==> src/rtl/wb_arbiter.sv <==
// Writeback arbiter: merges ALU and buffered MDU results onto the single
// register-file write port, with MDU anti-starvation and a pending-write scoreboard.
module wb_arbiter #(
    parameter int unsigned DEPTH        = 4,
    parameter int unsigned STARVE_LIMIT = 8
) (
    input  logic        clk,
    input  logic        rst,
    input  logic        alu_valid,
    input  logic [4:0]  alu_rd,
    input  logic [31:0] alu_data,
    output logic        alu_stall,
    input  logic        mdu_valid,
    output logic        mdu_ready,
    input  logic [4:0]  mdu_rd,
    input  logic [31:0] mdu_data,
    input  logic        issue_valid,
    input  logic [4:0]  issue_rd,
    output logic [31:0] busy_mask,
    output logic        RegWrite,
    output logic [4:0]  Rd,
    output logic [31:0] Wr_data
);

    localparam int unsigned AW = (DEPTH > 1) ? $clog2(DEPTH) : 1;
    localparam int unsigned CW = AW + 1;
    localparam int unsigned SW = $clog2(STARVE_LIMIT + 1);

    typedef struct packed {
        logic [4:0]  rd;
        logic [31:0] data;
    } entry_t;

    entry_t          mem_q [DEPTH];
    logic [AW-1:0]   rd_ptr_q, rd_ptr_d;
    logic [AW-1:0]   wr_ptr_q, wr_ptr_d;
    logic [CW-1:0]   count_q, count_d;
    logic [SW-1:0]   starve_q, starve_d;
    logic [31:0]     busy_q, busy_d;
    logic            reg_write_q, reg_write_d;
    logic [4:0]      rd_q, rd_d;
    logic [31:0]     wr_data_q, wr_data_d;

    logic            fifo_ne_c;
    logic            alu_req_c;
    logic            stall_c;
    logic            ready_c;
    logic            pop_c;
    logic            push_c;
    logic            alu_win_c;
    entry_t          head_c;

    assign fifo_ne_c = (count_q != '0);
    assign alu_req_c = alu_valid && (alu_rd != 5'd0);
    assign stall_c   = fifo_ne_c && (starve_q == SW'(STARVE_LIMIT));
    assign ready_c   = (count_q < CW'(DEPTH));
    assign pop_c     = fifo_ne_c && (stall_c || !alu_req_c);
    assign alu_win_c = alu_req_c && !stall_c;
    // rd=0 transfers complete the handshake but are dropped
    assign push_c    = mdu_valid && ready_c && (mdu_rd != 5'd0);
    assign head_c    = mem_q[rd_ptr_q];

    assign alu_stall = stall_c;
    assign mdu_ready = ready_c;
    assign busy_mask = busy_q;
    assign RegWrite  = reg_write_q;
    assign Rd        = rd_q;
    assign Wr_data   = wr_data_q;

    always_comb begin
        rd_ptr_d    = rd_ptr_q;
        wr_ptr_d    = wr_ptr_q;
        count_d     = count_q;
        starve_d    = starve_q;
        busy_d      = busy_q;
        reg_write_d = 1'b0;
        rd_d        = rd_q;
        wr_data_d   = wr_data_q;

        if (push_c) wr_ptr_d = wr_ptr_q + AW'(1);
        if (pop_c)  rd_ptr_d = rd_ptr_q + AW'(1);

        case ({push_c, pop_c})
            2'b10:   count_d = count_q + CW'(1);
            2'b01:   count_d = count_q - CW'(1);
            default: count_d = count_q;
        endcase

        if (pop_c || !fifo_ne_c) begin
            starve_d = '0;
        end else if (alu_win_c && (starve_q != SW'(STARVE_LIMIT))) begin
            starve_d = starve_q + SW'(1);
        end

        if (pop_c) begin
            reg_write_d = 1'b1;
            rd_d        = head_c.rd;
            wr_data_d   = head_c.data;
        end else if (alu_win_c) begin
            reg_write_d = 1'b1;
            rd_d        = alu_rd;
            wr_data_d   = alu_data;
        end

        // clear before set so a same-cycle reissue keeps the bit
        if (pop_c) busy_d[head_c.rd] = 1'b0;
        if (issue_valid) busy_d[issue_rd] = 1'b1;
        busy_d[0] = 1'b0;
    end

    always_ff @(posedge clk or posedge rst) begin
        if (rst) begin
            rd_ptr_q    <= '0;
            wr_ptr_q    <= '0;
            count_q     <= '0;
            starve_q    <= '0;
            busy_q      <= '0;
            reg_write_q <= 1'b0;
            rd_q        <= 5'd0;
            wr_data_q   <= 32'd0;
        end else begin
            rd_ptr_q    <= rd_ptr_d;
            wr_ptr_q    <= wr_ptr_d;
            count_q     <= count_d;
            starve_q    <= starve_d;
            busy_q      <= busy_d;
            reg_write_q <= reg_write_d;
            rd_q        <= rd_d;
            wr_data_q   <= wr_data_d;
        end
    end

    // storage needs no reset; validity is tracked by the pointers
    always_ff @(posedge clk) begin
        if (push_c) mem_q[wr_ptr_q] <= '{rd: mdu_rd, data: mdu_data};
    end

endmodule

==> config.mk <==
export PLATFORM = ihp-sg13g2
export DESIGN_NAME = wb_arbiter
export DESIGN_NICKNAME = d
export VERILOG_FILES = /design/src/rtl/wb_arbiter.sv
export SDC_FILE = /design/constraint.sdc
export NUM_CORES = 1
export LEC_CHECK = 0
export BUFFER_PORTS_ARGS = -buffer_cell sg13g2_buf_2
export CAP_MARGIN = 20
export CORE_ASPECT_RATIO = 0.5
export CORE_UTILIZATION = 40
export DETAILED_ROUTE_END_ITERATION = 16
export PLACE_DENSITY_LB_ADDON = 0.12
export SKIP_LAST_GASP = 1
export SLEW_MARGIN = 5
export SYNTH_ARGS = -nofsm -noshare
export SYNTH_HDL_FRONTEND = slang
export SYNTH_SLANG_ARGS = --single-unit
==> constraint.sdc <==
create_clock -name clk -period 1.6 [get_ports clk]
set_input_delay 0 -clock clk [delete_from_list [all_inputs] [get_ports clk]]
set_output_delay 0 -clock clk [all_outputs]
set_load 0.1 [all_outputs]
## After elaboration in Yosys (flattened, before gate mapping)

Memories as Yosys holds them, arrays and structs flattened.
Index checks and enable logic that the tools add are counted.

| cells by class | value |
|---|---|
| $add $sub $neg | 5 |
| magnitude comparators | 5 |
| equal/unequal tests | 4 |
| mux-type cells | 17 |
| bitwise logic cells | 3 |
| reduce and logical (&&, ||, !) cells | 20 |

Operators by type and width:

| operator | number |
|---|---|
| two-way mux 32 bit | 4 |
| bitwise AND 32 bit | 1 |
| NOT 32 bit | 1 |
| bitwise OR 32 bit | 1 |
| less-than comparator 5 x 6 -> 1 bit (second input constant) | 2 |
| demux 1 bit (select 5 bit) | 2 |
| greater-or-equal comparator 5 x 1 -> 1 bit (second input constant) | 2 |
| two-way mux 5 bit | 2 |
| nonzero test 5 bit | 2 |
| logical AND 1 bit | 9 |
| two-way mux 4 bit | 2 |
| two-way mux 1 bit | 6 |
| one-hot mux 3 bit (2 select lines) | 1 |
| nonzero test 2 bit | 3 |
| adder 2 x 1 -> 2 bit (second input constant) | 2 |
| adder 4 x 1 -> 4 bit (second input constant) | 1 |
| == test 4 bit (second input constant) | 1 |
| != test 4 bit (second input constant) | 1 |
| adder 3 x 1 -> 3 bit (second input constant) | 1 |
| logical NOT 1 bit | 3 |
| less-than comparator 3 bit (second input constant) | 1 |
| nonzero test 3 bit | 1 |
| subtractor 3 x 1 -> 3 bit (second input constant) | 1 |
| == test 2 x 1 -> 1 bit (second input constant) | 1 |
| other kinds (2) | 3 |

| storage, ports and cells | value |
|---|---|
| register bits | 80 |
| memory bits (writable) | 148 |
| output and inout bits | 72 |
| logic and storage cells | 63 |
| memories | 1 |

Memory list:

| memory | words | bits a word | rd ports | clocked after Yosys merged registers in | write ports | RTL line | source |
|---|---|---|---|---|---|---|---|
| mem_q | 4 | 37 | 1 | 0 | 1 | 34 | `entry_t mem_q [DEPTH];` |

## Longest topological paths before layout

Gate-level depths: netlist of run 1.
An unclocked memory read counts as a cell.

| depth | value |
|---|---|
| word-level depth | 10 |
| mapped depth | 8 |

## Least setup slack after synthesis of run 1

No wires, ideal clock.

| path | value |
|---|---|
| path type | register to output |
| start | register count_q[1] |
| end | output alu_stall |
| arrival | 1.976 ns |
| required time | 1.600 ns |
| path slack | -0.376 ns |
| cell stages (with the launch flop) | 7 |
| path through | dfrbpq_1 > buf_1 > nor3_1 > buf_1 > buf_2 > buf_1 > nor4_1 |

| on the way | value |
|---|---|
| cells in the longest elaborated chain, start to end | 2 |

Ends and longest elaborated chain:

| element | RTL line | source |
|---|---|---|
| start: declaration | 37 | `logic [CW-1:0] count_q, count_d;` |
| start signal: assignment | 124 | `count_q <= count_d;` |
| nonzero test 3 bit | 53 | `assign fifo_ne_c = (count_q != '0);` |
| logical AND 1 bit | 55 | `assign stall_c = fifo_ne_c && (starve_q == SW'(STARVE_LIMIT));` |
| end: declaration | 12 | `output logic alu_stall,` |

Every way passes these cells.

## Final worst setup path of run 1

| path | value |
|---|---|
| start | register starve_q[0] |
| end | register starve_q[3] |

| on the way | value |
|---|---|
| cells in the longest elaborated chain, start to end | 6 |
| elaborated cells between the ends (all ways) | 13 |

Ends and longest elaborated chain:

| element | RTL line | source |
|---|---|---|
| start: declaration | 38 | `logic [SW-1:0] starve_q, starve_d;` |
| start signal: assignment | 125 | `starve_q <= starve_d;` |
| parallel branches: the longest is 5 deep, another holds adder 4 x 1 -> 4 bit | n/a |  |
| two-way mux 4 bit (*) | 89 | `if (pop_c \|\| !fifo_ne_c) begin` |
| via starve_d[3] | 38 |  |

Mark *: on every way through the listed nets, which the timed path passes. The select of a mux whose other input is x is not followed.
A chain may end at the register's enable or synchronous reset.

==> results_dict.tcl, run 1 <==
set metrics [dict create \
    run_status "finished clean" \
    setup-tns-final_ps 0 \
    post-route-cell-area_um2 26000 \
    power.density_cell_area_nw_per_um2 1100 \
    crit_path_end_kind "register" \
    yosys_warnings 1 \
    detail_route.iter0.violations 338 \
    layout.cells.most_common_list "dfrbpq_1 (228), buf_2 (184), mux2_1 (148), tiehi (148), inv_1 (89)" \
    mean_instance_size_in_the_synthesized_netlist_um2 20.9 \
    tritoncts_clock_tree "built" \
    antenna_found_initial 0 \
    tap-cell-count 0 \
    numClockSinks 228 \
    dp.final_hpwl_um 32400 \
    n_fill_cell 2658 \
    crit_slowest_cell "dfrbpq_1" \
    worst_hold_slack_ps 37.1 \
    static-leakage-power_nw 1650 \
    synth.distinct_cells 30 \
    detailed_place.area_um2 23200 \
    cts.clk_slew.worst_paths_ps 20 \
    slew_violations 0 \
    totalWireLength_um 42100 \
    synth-seq-cells 228 \
    ranking_of_synthesized_cells_by_area "dfrbpq_1 (55%), mux2_1 (13%), mux4_1 (7.3%)" \
    final.min_clock_period_ps 1430 \
    layout.nets 1496 \
    fanout_violations 0 \
    pre_cts_slack_ps 134 \
    p_sw_mw 9.05 \
    seq_area_frac_synth_pct 54.8 \
    worst_slew_pin_slew_ps 410 \
    route.detailed.drc 0 \
    crit_top_cell "nor2_1" \
    cts_setup_buffers 0 \
    areaGrowthSynthToFinish_pct 27.8 \
    grt_max_degree 9 \
    max-slew-margin-rel_pct 83.6 \
    number_of_clock_buffers_inserted_by_tritoncts 38 \
    p_total_mw 28.6 \
    via_count_of_the_first_global_routing_pass 9090 \
    switching_share_pct 31.6 \
    min_delay_worst_endpoint "Wr_data[21]$_DFFE_PP0P_" \
    drt_first_pass_iters 4 \
    initial_core_util_pct 41.3 \
    die_x_um 354 \
    grt_pass1_wl_um 65300 \
    post_drt_wl_per_cell_um 29.8 \
    timing.critical_path.from_type "register" \
    drv_cap 0 \
    r2r_cells 7 \
    period_share_pct 89.3 \
    cts-htree-levels 3 \
    port_buffers 154 \
    worst_ep_required_time_ps 1730 \
    syn_area_um2 20400 \
    syn_inst 973 \
    setup_viol 0 \
    gr-total-overflow 0 \
    die_height_um 195 \
    setup_slack_of_the_worst_register_to_register_path_ps 170 \
    die_area_um2 68900 \
    hold_path.startpoint "alu_data[21]" \
    combPwrFrac_pct 36.3 \
    cts.root.buffer_cell "buf_16" \
    route.antenna.remaining_nets 0 \
    row_count 41 \
    pwr-share-seq_pct 44.4 \
    post_route_cells_drive_above_1_share_pct 17.7 \
    vias 8207 \
    hold_violations 0 \
    clk_buf_depth 3 \
    core_region_area_um2 49400 \
    post-route-util_pct 52.7 \
    synth_largest_area_cell "dfrbpq_1" \
    vias_per_cell 5.80 \
    max_stage_delay_ps 260 \
    internal-power_mw 19.6 \
    io_pins 156 \
    synth.top_cell.area_share_pct 54.8 \
    regToRegEndpoint "starve_q[3]$_DFF_PP0_" \
    fin_worst_skew_ps 9.37 \
    layout_commonest_cell "dfrbpq_1" \
    peakVddDrop_mv 17.7 \
    setup_slack_ps 171 \
    dp.cells 1315 \
    final-instance-count-excl-fill 1414 \
    clk_latency_ps 260 \
    critical_path_class "reg2reg" \
    gpl.final_weighted_congestion 0.526 \
    grt_setup_unrepaired "no" \
    max_clock_freq_ghz 0.700 \
    p_clk_share_pct 19.3 \
    hold_path_depth 5 \
    r2r-start "starve_q[0]$_DFF_PP0_" \
    global_route.usage.total_pct 7.99 \
    hold_path_class "in2reg" \
    insertedDiodeCount 0 \
    worstPathMaxFanout 8 \
    cp_cell_sequence "nor2_1, a221oi_1, buf_4, buf_2, buf_1, nand2b_1, nor2_1" \
    worst-endpoint-arrival_ps 1560 \
]
-- synthesized netlist by cell type, drive strengths merged --
library cell	count
nand2b	8
buf	89
mux2	148
xnor2	5
nor3	51
nand3b	6
a21oi	36
tiehi	1
and3	1
nand2	40
o21ai	38
tielo	1
nor4	12
dfrbpq	228
or2	3
a221oi	36
nor2b	1
nand3	42
nor2	54
a21o	3
mux4	39
xor2	3
nand4	2
or3	37
inv	89
-- per-layer routing --
layer | vias to the layer above | track usage, % | routed length [µm]
Metal1 | 4395 | - | -
Metal2 | 3745 | 19.4 | 23000
Metal3 | 65 | 13.1 | 18800
Metal4 | 2 | 0 | 233
Metal5 | - | 0 | 0
-- final cells by class --
type	count	area [µm²]	area share (%)
Tie cell	149	1080	4.15
Timing Repair Buffer	341	3500	13.4
Multi-Input combinational cell	565	7940	30.5
Clock buffer	41	1860	7.14
Clock inverter	1	10.9	0.0418
Sequential cell	228	11200	42.9
Inverter	89	484	1.86
-- logic make-up (layout without fill, tap and decap cells) --
kind of cell	count (synthesis)	count (layout)	share of synthesized area (%)
and+or+nand+nor	257	257	11.8
DFF	228	228	54.8
muxes	187	187	20.5
buffers and inverters	178	472	6.24
AOI/OAI and AO/OA	113	113	6.07
xor gates and xnor gates	8	8	0.570
other	2	149	0.0712
-- worst max path at each step --
| stage | startpoint | cells after the start | end |
|---|---|---|---|
| global placement | count_q[2]$_DFFE_PP0P_ | 5 | mem_q[0][21]$_DFFE_PP_ |
| detailed placement | count_q[2]$_DFFE_PP0P_ | 5 | mem_q[0][21]$_DFFE_PP_ |
| floorplan | rst | 1 | Rd[0]$_DFFE_PP0P_ |
| finish | starve_q[0]$_DFF_PP0_ | 7 | starve_q[3]$_DFF_PP0_ |
| CTS | mdu_rd[3] | 8 | mem_q[0][21]$_DFFE_PP_ |
| global route | count_q[2]$_DFFE_PP0P_ | 8 | Wr_data[7]$_DFFE_PP0P_ |
-- state kept, by name, summed over array words and instances, names as in the netlist --
signal     cells
RegWrite       1
count_q        3
Wr_data       32
starve_q       4
mem_q        148
busy_mask     31
rd_ptr_q       2
Rd             5
wr_ptr_q       2
-- worst max-delay path: cells and delay by family, from the launching register on --
kind            cells  cell delay [ps]
buf+inv             3              460
simple gates        3              350
flops               1              260
compound gates      1              220
-- power groups by stage --
stage	Sequential, mW	Combinational, mW	Clock (mW)
6_report	12.7	10.4	5.52
5_1_grt	13.0	11.2	5.81
4_1_cts	12.7	10.5	5.58
3_5_place_dp	12.8	10.4	0
3_3_place_gp	12.7	10.3	0
2_1_floorplan	15.2	5.38	0
-- what timing repair did --
| action | 4_1_cts | 5_1_grt |
|---|---|---|
| hold buffers | 57 | 0 |
| hold endpoints to repair | 173 | 0 |
| gates resized for setup | 0 | 1 |
| setup endpoints to repair | 0 | 29 |
No activity file was read; power rests on OpenSTA's default activity.
==> run 2, diff against run 1 <==
--- a/config.mk
+++ b/config.mk
@@ -12,4 +12,5 @@
 export DETAILED_ROUTE_END_ITERATION = 16
 export PLACE_DENSITY_LB_ADDON = 0.12
+export SETUP_SLACK_MARGIN = 0.4
 export SKIP_LAST_GASP = 1
 export SLEW_MARGIN = 5
==> constraint.sdc (replaced) <==
create_clock -name clk -period 1.6 [get_ports clk]
set_input_delay 0.24 -clock clk [delete_from_list [all_inputs] [get_ports clk]]
set_output_delay 0.24 -clock clk [all_outputs]
set_load 0.1 [all_outputs]
==> run 2 against run 1 <==
Sequential share of layout area shrank 1.1 points. First-iteration DRC count grew 10%. Core utilization grew 1.5 points. Combinational power grew 13%. Non-clock buffer count grew 1. Sequential power is essentially flat. Clock skew shrank 2.2 ps.
==> results_dict.tcl, run 2 (synthesis gave the netlist of run 1 again) <==
set metrics [dict create \
    launch_point_of_the_worst_path "count_q[2]$_DFFE_PP0P_" \
    hold_path_class "in2reg" \
    drt_first_pass_iters 4 \
    gr-total-overflow 0 \
    fanout_violations 0 \
    tritoncts_clock_tree "built" \
    hold_path.startpoint "mdu_data[5]" \
    final.min_clock_period_ps 1250 \
    static-leakage-power_nw 1620 \
    route.antenna.remaining_nets 0 \
    max-slew-margin-rel_pct 84.1 \
    port_buffers 154 \
    detail_route.iter0.violations 372 \
    worst_ep_required_time_ps 1730 \
    n_fill_cell 2646 \
    areaGrowthSynthToFinish_pct 31.5 \
    layout.area.seq_um2 11200 \
    numClockSinks 228 \
    grt_max_degree 9 \
    layout.cells.most_common_list "dfrbpq_1 (219), buf_2 (178), mux2_1 (148), tiehi (148), buf_1 (99)" \
    global_route.usage.total_pct 7.85 \
    pre_cts_slack_ps 126 \
    number_of_clock_buffers_inserted_by_tritoncts 38 \
    die_height_um 195 \
    worst_slew_pin_slew_ps 399 \
    via_count_of_the_first_global_routing_pass 8814 \
    crit_slowest_cell "dfrbpq_2" \
    fin_worst_skew_ps 7.16 \
    grt_setup_unrepaired "yes" \
    layout_commonest_cell "dfrbpq_1" \
    worst_hold_slack_ps 201 \
    cts.root.buffer_cell "buf_16" \
    initial_core_util_pct 41.3 \
    antenna_found_initial 0 \
    drv_cap 0 \
    route.detailed.drc 0 \
    clk_buf_depth 3 \
    post_drt_wl_per_cell_um 30.3 \
    row_count 41 \
    run_status "finished clean" \
    cts-htree-levels 3 \
    core_region_area_um2 49400 \
    totalWireLength_um 42800 \
    insertedDiodeCount 0 \
    p_total_mw 29.9 \
    slew_violations 0 \
    setup_slack_ps 349 \
    cp_cell_sequence "nand2b_1, a21o_2, nor3_2, buf_2, buf_8, mux2_1" \
    largest_register_ffs 148 \
    layout.nets 1497 \
    max_stage_delay_ps 210 \
    worst-endpoint-arrival_ps 1380 \
    io_pins 156 \
    grt_pass1_wl_um 64000 \
    post_route_cells_drive_above_1_share_pct 24.3 \
    crit_path_end_kind "register" \
    gpl.final_weighted_congestion 0.500 \
    multiInputGateArea_um2 8160 \
    critical_path_class "reg2reg" \
    post-route-util_pct 54.3 \
    dp.final_hpwl_um 31800 \
    tap-cell-count 0 \
    die_x_um 354 \
    peakVddDrop_mv 16.3 \
    cp_num_buf_inv 2 \
    vias 8210 \
    power.density_cell_area_nw_per_um2 1120 \
    r2r-start "count_q[2]$_DFFE_PP0P_" \
    hold_buffers 0 \
    setup_viol 0 \
    worstPathMaxFanout 8 \
    vias_per_cell 5.80 \
    timing.critical_path.from_type "register" \
    period_share_pct 78.2 \
    hold_violations 0 \
    post-route-cell-area_um2 26800 \
    cts.clk_slew.worst_paths_ps 30 \
    detailed_place.area_um2 23200 \
    die_area_um2 68900 \
    largest-register "mem_q" \
    largest_delay_share_family_worst_path "simple AND/OR/NAND/NOR gates" \
    max_clock_freq_ghz 0.800 \
    clk_latency_ps 260 \
]
run 2: cell count changes in the layout (fill, tap and decap cells not counted), moves of 13 or more:
cell | previous run | this run
buf_1 | 84 | 99
buf_16 | 41 | 54
buf_8 | 6 | 36
dlygate4sd3_1 | 57 | 0
nor3_1 | 50 | 35
nor3_2 | 1 | 16
run 2: metrics by stage:
stage	setup TNS [ps]	instances
3_5_place_dp	0	1317
5_1_grt	0	1415
4_1_cts	0	1379
2_1_floorplan	-41.5	1120
6_report	0	1415
3_3_place_gp	0	1316
run 2: cell type report:
cell class              instances  share of cell area [%]
clock buffers                  41                    6.94
inverters                      89                    1.83
clock inverters                 1                  0.0406
repair buffers                342                    14.9
flip-flops and latches        228                    41.7
multi-input cells             565                    30.5
tie cells                     149                    4.04
run 2: repair_timing:
item / 4_1_cts / 5_1_grt
setup buffers: 20 / 36
endpoints found under the setup margin: 202 / 211
pin swaps: 5 / 13
resized for setup: 68 / 123
run 2: worst register-to-register path: stages, from the launching register on:
cell and delay [ps]:
dfrbpq_2 210, nand2b_1 120, a21o_2 190, nor3_2 160, buf_2 160, buf_8 120, mux2_1 160
run 2: path summary, 6_finish.rpt:
kind                                           endpoint  slack [ps]  cells after the start
worst max-delay path             mem_q[0][14]$_DFFE_PP_         350                      6
worst min-delay path              mem_q[1][5]$_DFFE_PP_         200                      2
worst max register to register   mem_q[0][14]$_DFFE_PP_         350                      6
worst min register to register  Wr_data[19]$_DFFE_PP0P_         300                      2
max in group asynchronous       Wr_data[15]$_DFFE_PP0P_         820                      4
min in group asynchronous             Rd[1]$_DFFE_PP0P_         250                      2
run 2: layer usage:
layer   part of all wire [%]  up-vias  wire (µm)  global-route usage [%]
Metal1                     -     4397          -                       -
Metal2                    56     3727      24100                    19.4
Metal3                    43       86      18300                    12.7
Metal4                   1.2        0        504                       0
Metal5                     0        -          0                       0
run 2: report_power, final:
part	switching [mW]	internal, mW
Sequential	1.06	11.6
Combinational	6.56	5.11
Clock	1.80	3.73
==> run 3, diff against run 2 <==
ABC_AREA = 1   (was default)
clock period = 1.04 ns   (was 1.6 ns; I/O delays follow)
==> run 3 against run 2 <==
The flow now finishes with violations (setup timing). Count of clock-buffer cells in the layout is the same. Clock skew fell by 2.2 ps. Sequential power rose by 54%. Critical path type unchanged. Largest cell class unchanged.
==> results_dict.tcl, run 3 <==
set metrics [dict create \
    run_status "complete, but fails checks" \
    failed_checks "setup timing" \
    clk_buf_depth 3 \
    port_buffers 154 \
    initial_core_util_pct 40.9 \
    worst_slew_pin_slew_ps 353 \
    static-leakage-power_nw 1390 \
    layout.area.seq_um2 11300 \
    die_height_um 193 \
    route.detailed.drc 0 \
    detail_route.iter0.violations 429 \
    timing.critical_path.from_type "register" \
    hold_path_class "in2reg" \
    grt_setup_unrepaired "yes" \
    syn_inst 1321 \
    worst_ep_required_time_ps 1180 \
    route.antenna.remaining_nets 0 \
    netlist_top_cells_count "nand2_1 (356), dfrbpq_1 (228), o21ai_1 (218), inv_1 (130), nor2_1 (125)" \
    drv_cap 0 \
    worstPathMaxFanout 5 \
    cts.clk_slew.worst_paths_ps 20 \
    antenna_found_initial 0 \
    final-instance-count-excl-fill 1900 \
    post-synth-top-count-cell "nand2_1" \
    setup_slack_ps -217 \
    max_clock_freq_ghz 0.796 \
    largest_register_ffs 148 \
    setup_viol 214 \
    vias 9998 \
    fin_worst_skew_ps 4.95 \
    hold_buffers 0 \
    cp_num_buf_inv 6 \
    die_x_um 351 \
    synth-seq-cells 228 \
    core_region_area_um2 48900 \
    io_pins 156 \
    largest-register "mem_q" \
    critical_path_class "reg2reg" \
    clk_latency_ps 260 \
    dp.cells 1764 \
    crit_top_cell "nor2_2" \
    post-route-util_pct 66.3 \
    setup-tns-final_ps -20020 \
    crit_path_end_kind "register" \
    cp_cell_sequence "inv_2, buf_1, nor2_2, nand2_2, nor2_2, nor2_2, inv_2, nand2_2, buf_8, buf_8, buf_8, nor2_2, nor2_2, a21oi_2" \
    hold_path.startpoint "alu_data[8]" \
    syn_area_um2 20000 \
    n_fill_cell 2247 \
    multiInputGateArea_um2 7980 \
    seq_area_frac_synth_pct 55.8 \
    synth.distinct_cells 24 \
    layout.nets 1982 \
    gpl.final_weighted_congestion 0.465 \
    peakVddDrop_mv 70.1 \
    largest_delay_share_family_worst_path "simple AND/OR/NAND/NOR gates" \
    cts.root.buffer_cell "buf_16" \
    numClockSinks 228 \
    r2r-start "starve_q[3]$_DFF_PP0_" \
    post_route_cells_drive_above_1_share_pct 36.7 \
    tap-cell-count 0 \
    synth_largest_area_cell "dfrbpq_1" \
    tritoncts_clock_tree "built" \
    fanout_violations 0 \
    drt_first_pass_iters 5 \
    grt_max_degree 9 \
    max_stage_delay_ps 180 \
    areaGrowthSynthToFinish_pct 62.0 \
    totalWireLength_um 46300 \
    dp.final_hpwl_um 32500 \
    mean_instance_size_in_the_synthesized_netlist_um2 15.2 \
    insertedDiodeCount 0 \
    layout.cells.most_common_list "o21ai_1 (218), nand2_1 (210), dfrbpq_1 (159), nand2_2 (154), buf_16 (152)" \
    launch_point_of_the_worst_path "starve_q[3]$_DFF_PP0_" \
    period_share_pct 121 \
    power.density_cell_area_nw_per_um2 1550 \
    die_area_um2 67900 \
    grt_pass1_wl_um 67800 \
    synth.top_cell.area_share_pct 55.8 \
    slew_violations 0 \
    worst-endpoint-arrival_ps 1390 \
    max-slew-margin-rel_pct 85.9 \
    vias_per_cell 5.26 \
    layout_commonest_cell "o21ai_1" \
    cts-htree-levels 3 \
    number_of_clock_buffers_inserted_by_tritoncts 38 \
    yosys_warnings 1 \
    via_count_of_the_first_global_routing_pass 10200 \
    global_route.usage.total_pct 8.36 \
    post-route-cell-area_um2 32400 \
    post_drt_wl_per_cell_um 24.3 \
    gr-total-overflow 0 \
    crit_slowest_cell "dfrbpq_1" \
    ranking_of_synthesized_cells_by_area "dfrbpq_1 (56%), nand2_1 (13%), o21ai_1 (9.9%)" \
    final.min_clock_period_ps 1260 \
    top_reg_cell_synth "dfrbpq_1" \
    detailed_place.area_um2 24600 \
    hold_violations 0 \
    row_count 41 \
]
[run 3: cell count changes after synthesis, moves of 37 or more]
cell / delta
mux4_1: -39
nor2_1: +71
a21oi_1: +71
inv_1: +41
or3_1: -37
mux2_1: -148
nand2_1: +316
o21ai_1: +180
[run 3: path summary, 6_finish.rpt]
| kind | endpoint | slack (ps) | cells past startpoint |
|---|---|---|---|
| worst max-delay path | Wr_data[27]$_DFFE_PP0P_ | -220 | 14 |
| worst min-delay path | Wr_data[8]$_DFFE_PP0P_ | 70 | 3 |
| worst max register to register | Wr_data[27]$_DFFE_PP0P_ | -220 | 14 |
| worst min register to register | mem_q[3][10]$_DFFE_PP_ | 280 | 2 |
| max in group asynchronous | Wr_data[26]$_DFFE_PP0P_ | 560 | 4 |
| min in group asynchronous | Rd[0]$_DFFE_PP0P_ | 140 | 2 |
[run 3: final cells by class]
type	count	share of cell area, %
clock buffers	41	5.73
clock inverters	1	0.0336
inverters	134	2.42
multi-input cells	877	24.6
flip-flops and latches	228	34.8
tie cells	149	3.33
repair buffers	470	29.0
[run 3: per-layer routing]
layer | up-vias | routed length [µm] | GRT usage (%)
Metal5 | - | 0 | 0
Metal4 | 0 | 485 | 0
Metal3 | 92 | 19500 | 13.7
Metal2 | 4490 | 26300 | 20.4
Metal1 | 5416 | - | -
[run 3: metrics by stage]
step                      hold slack [ps]  setup WS [ps]  total power, mW
final                                67.1           -217             50.4
after global routing                 35.3           -282             52.6
after CTS                            34.0           -118             45.7
after detailed placement              279           -429             34.1
after global placement                275           -241             33.8
after floorplan                       245           -434             30.1
[run 3: kinds of logic after synthesis]
family / count (synthesis) / share of synthesized area [%]
other cells: 2 / 0.0725
simple gates: 547 / 20.6
compound gates: 325 / 14.7
xor+xnor: 5 / 0.362
buf+inv: 214 / 8.47
flops: 228 / 55.8
[run 3: power breakdown]
group	total [mW]	internal, mW	switching [mW]
Combinational	22.2	10.7	11.5
Clock	8.54	5.74	2.80
Sequential	19.6	17.7	1.96
[run 3: worst min-delay path, cell delays in order]
cell and delay [ps]:
buf_2 60, nand2_2 30, a21oi_1 40
[run 3: what timing repair did]
action	CTS	global route
resized for setup	270	347
pin swaps	31	54
setup buffers	43	51
endpoints found under the hold margin	0	0
setup endpoints to repair	299	299
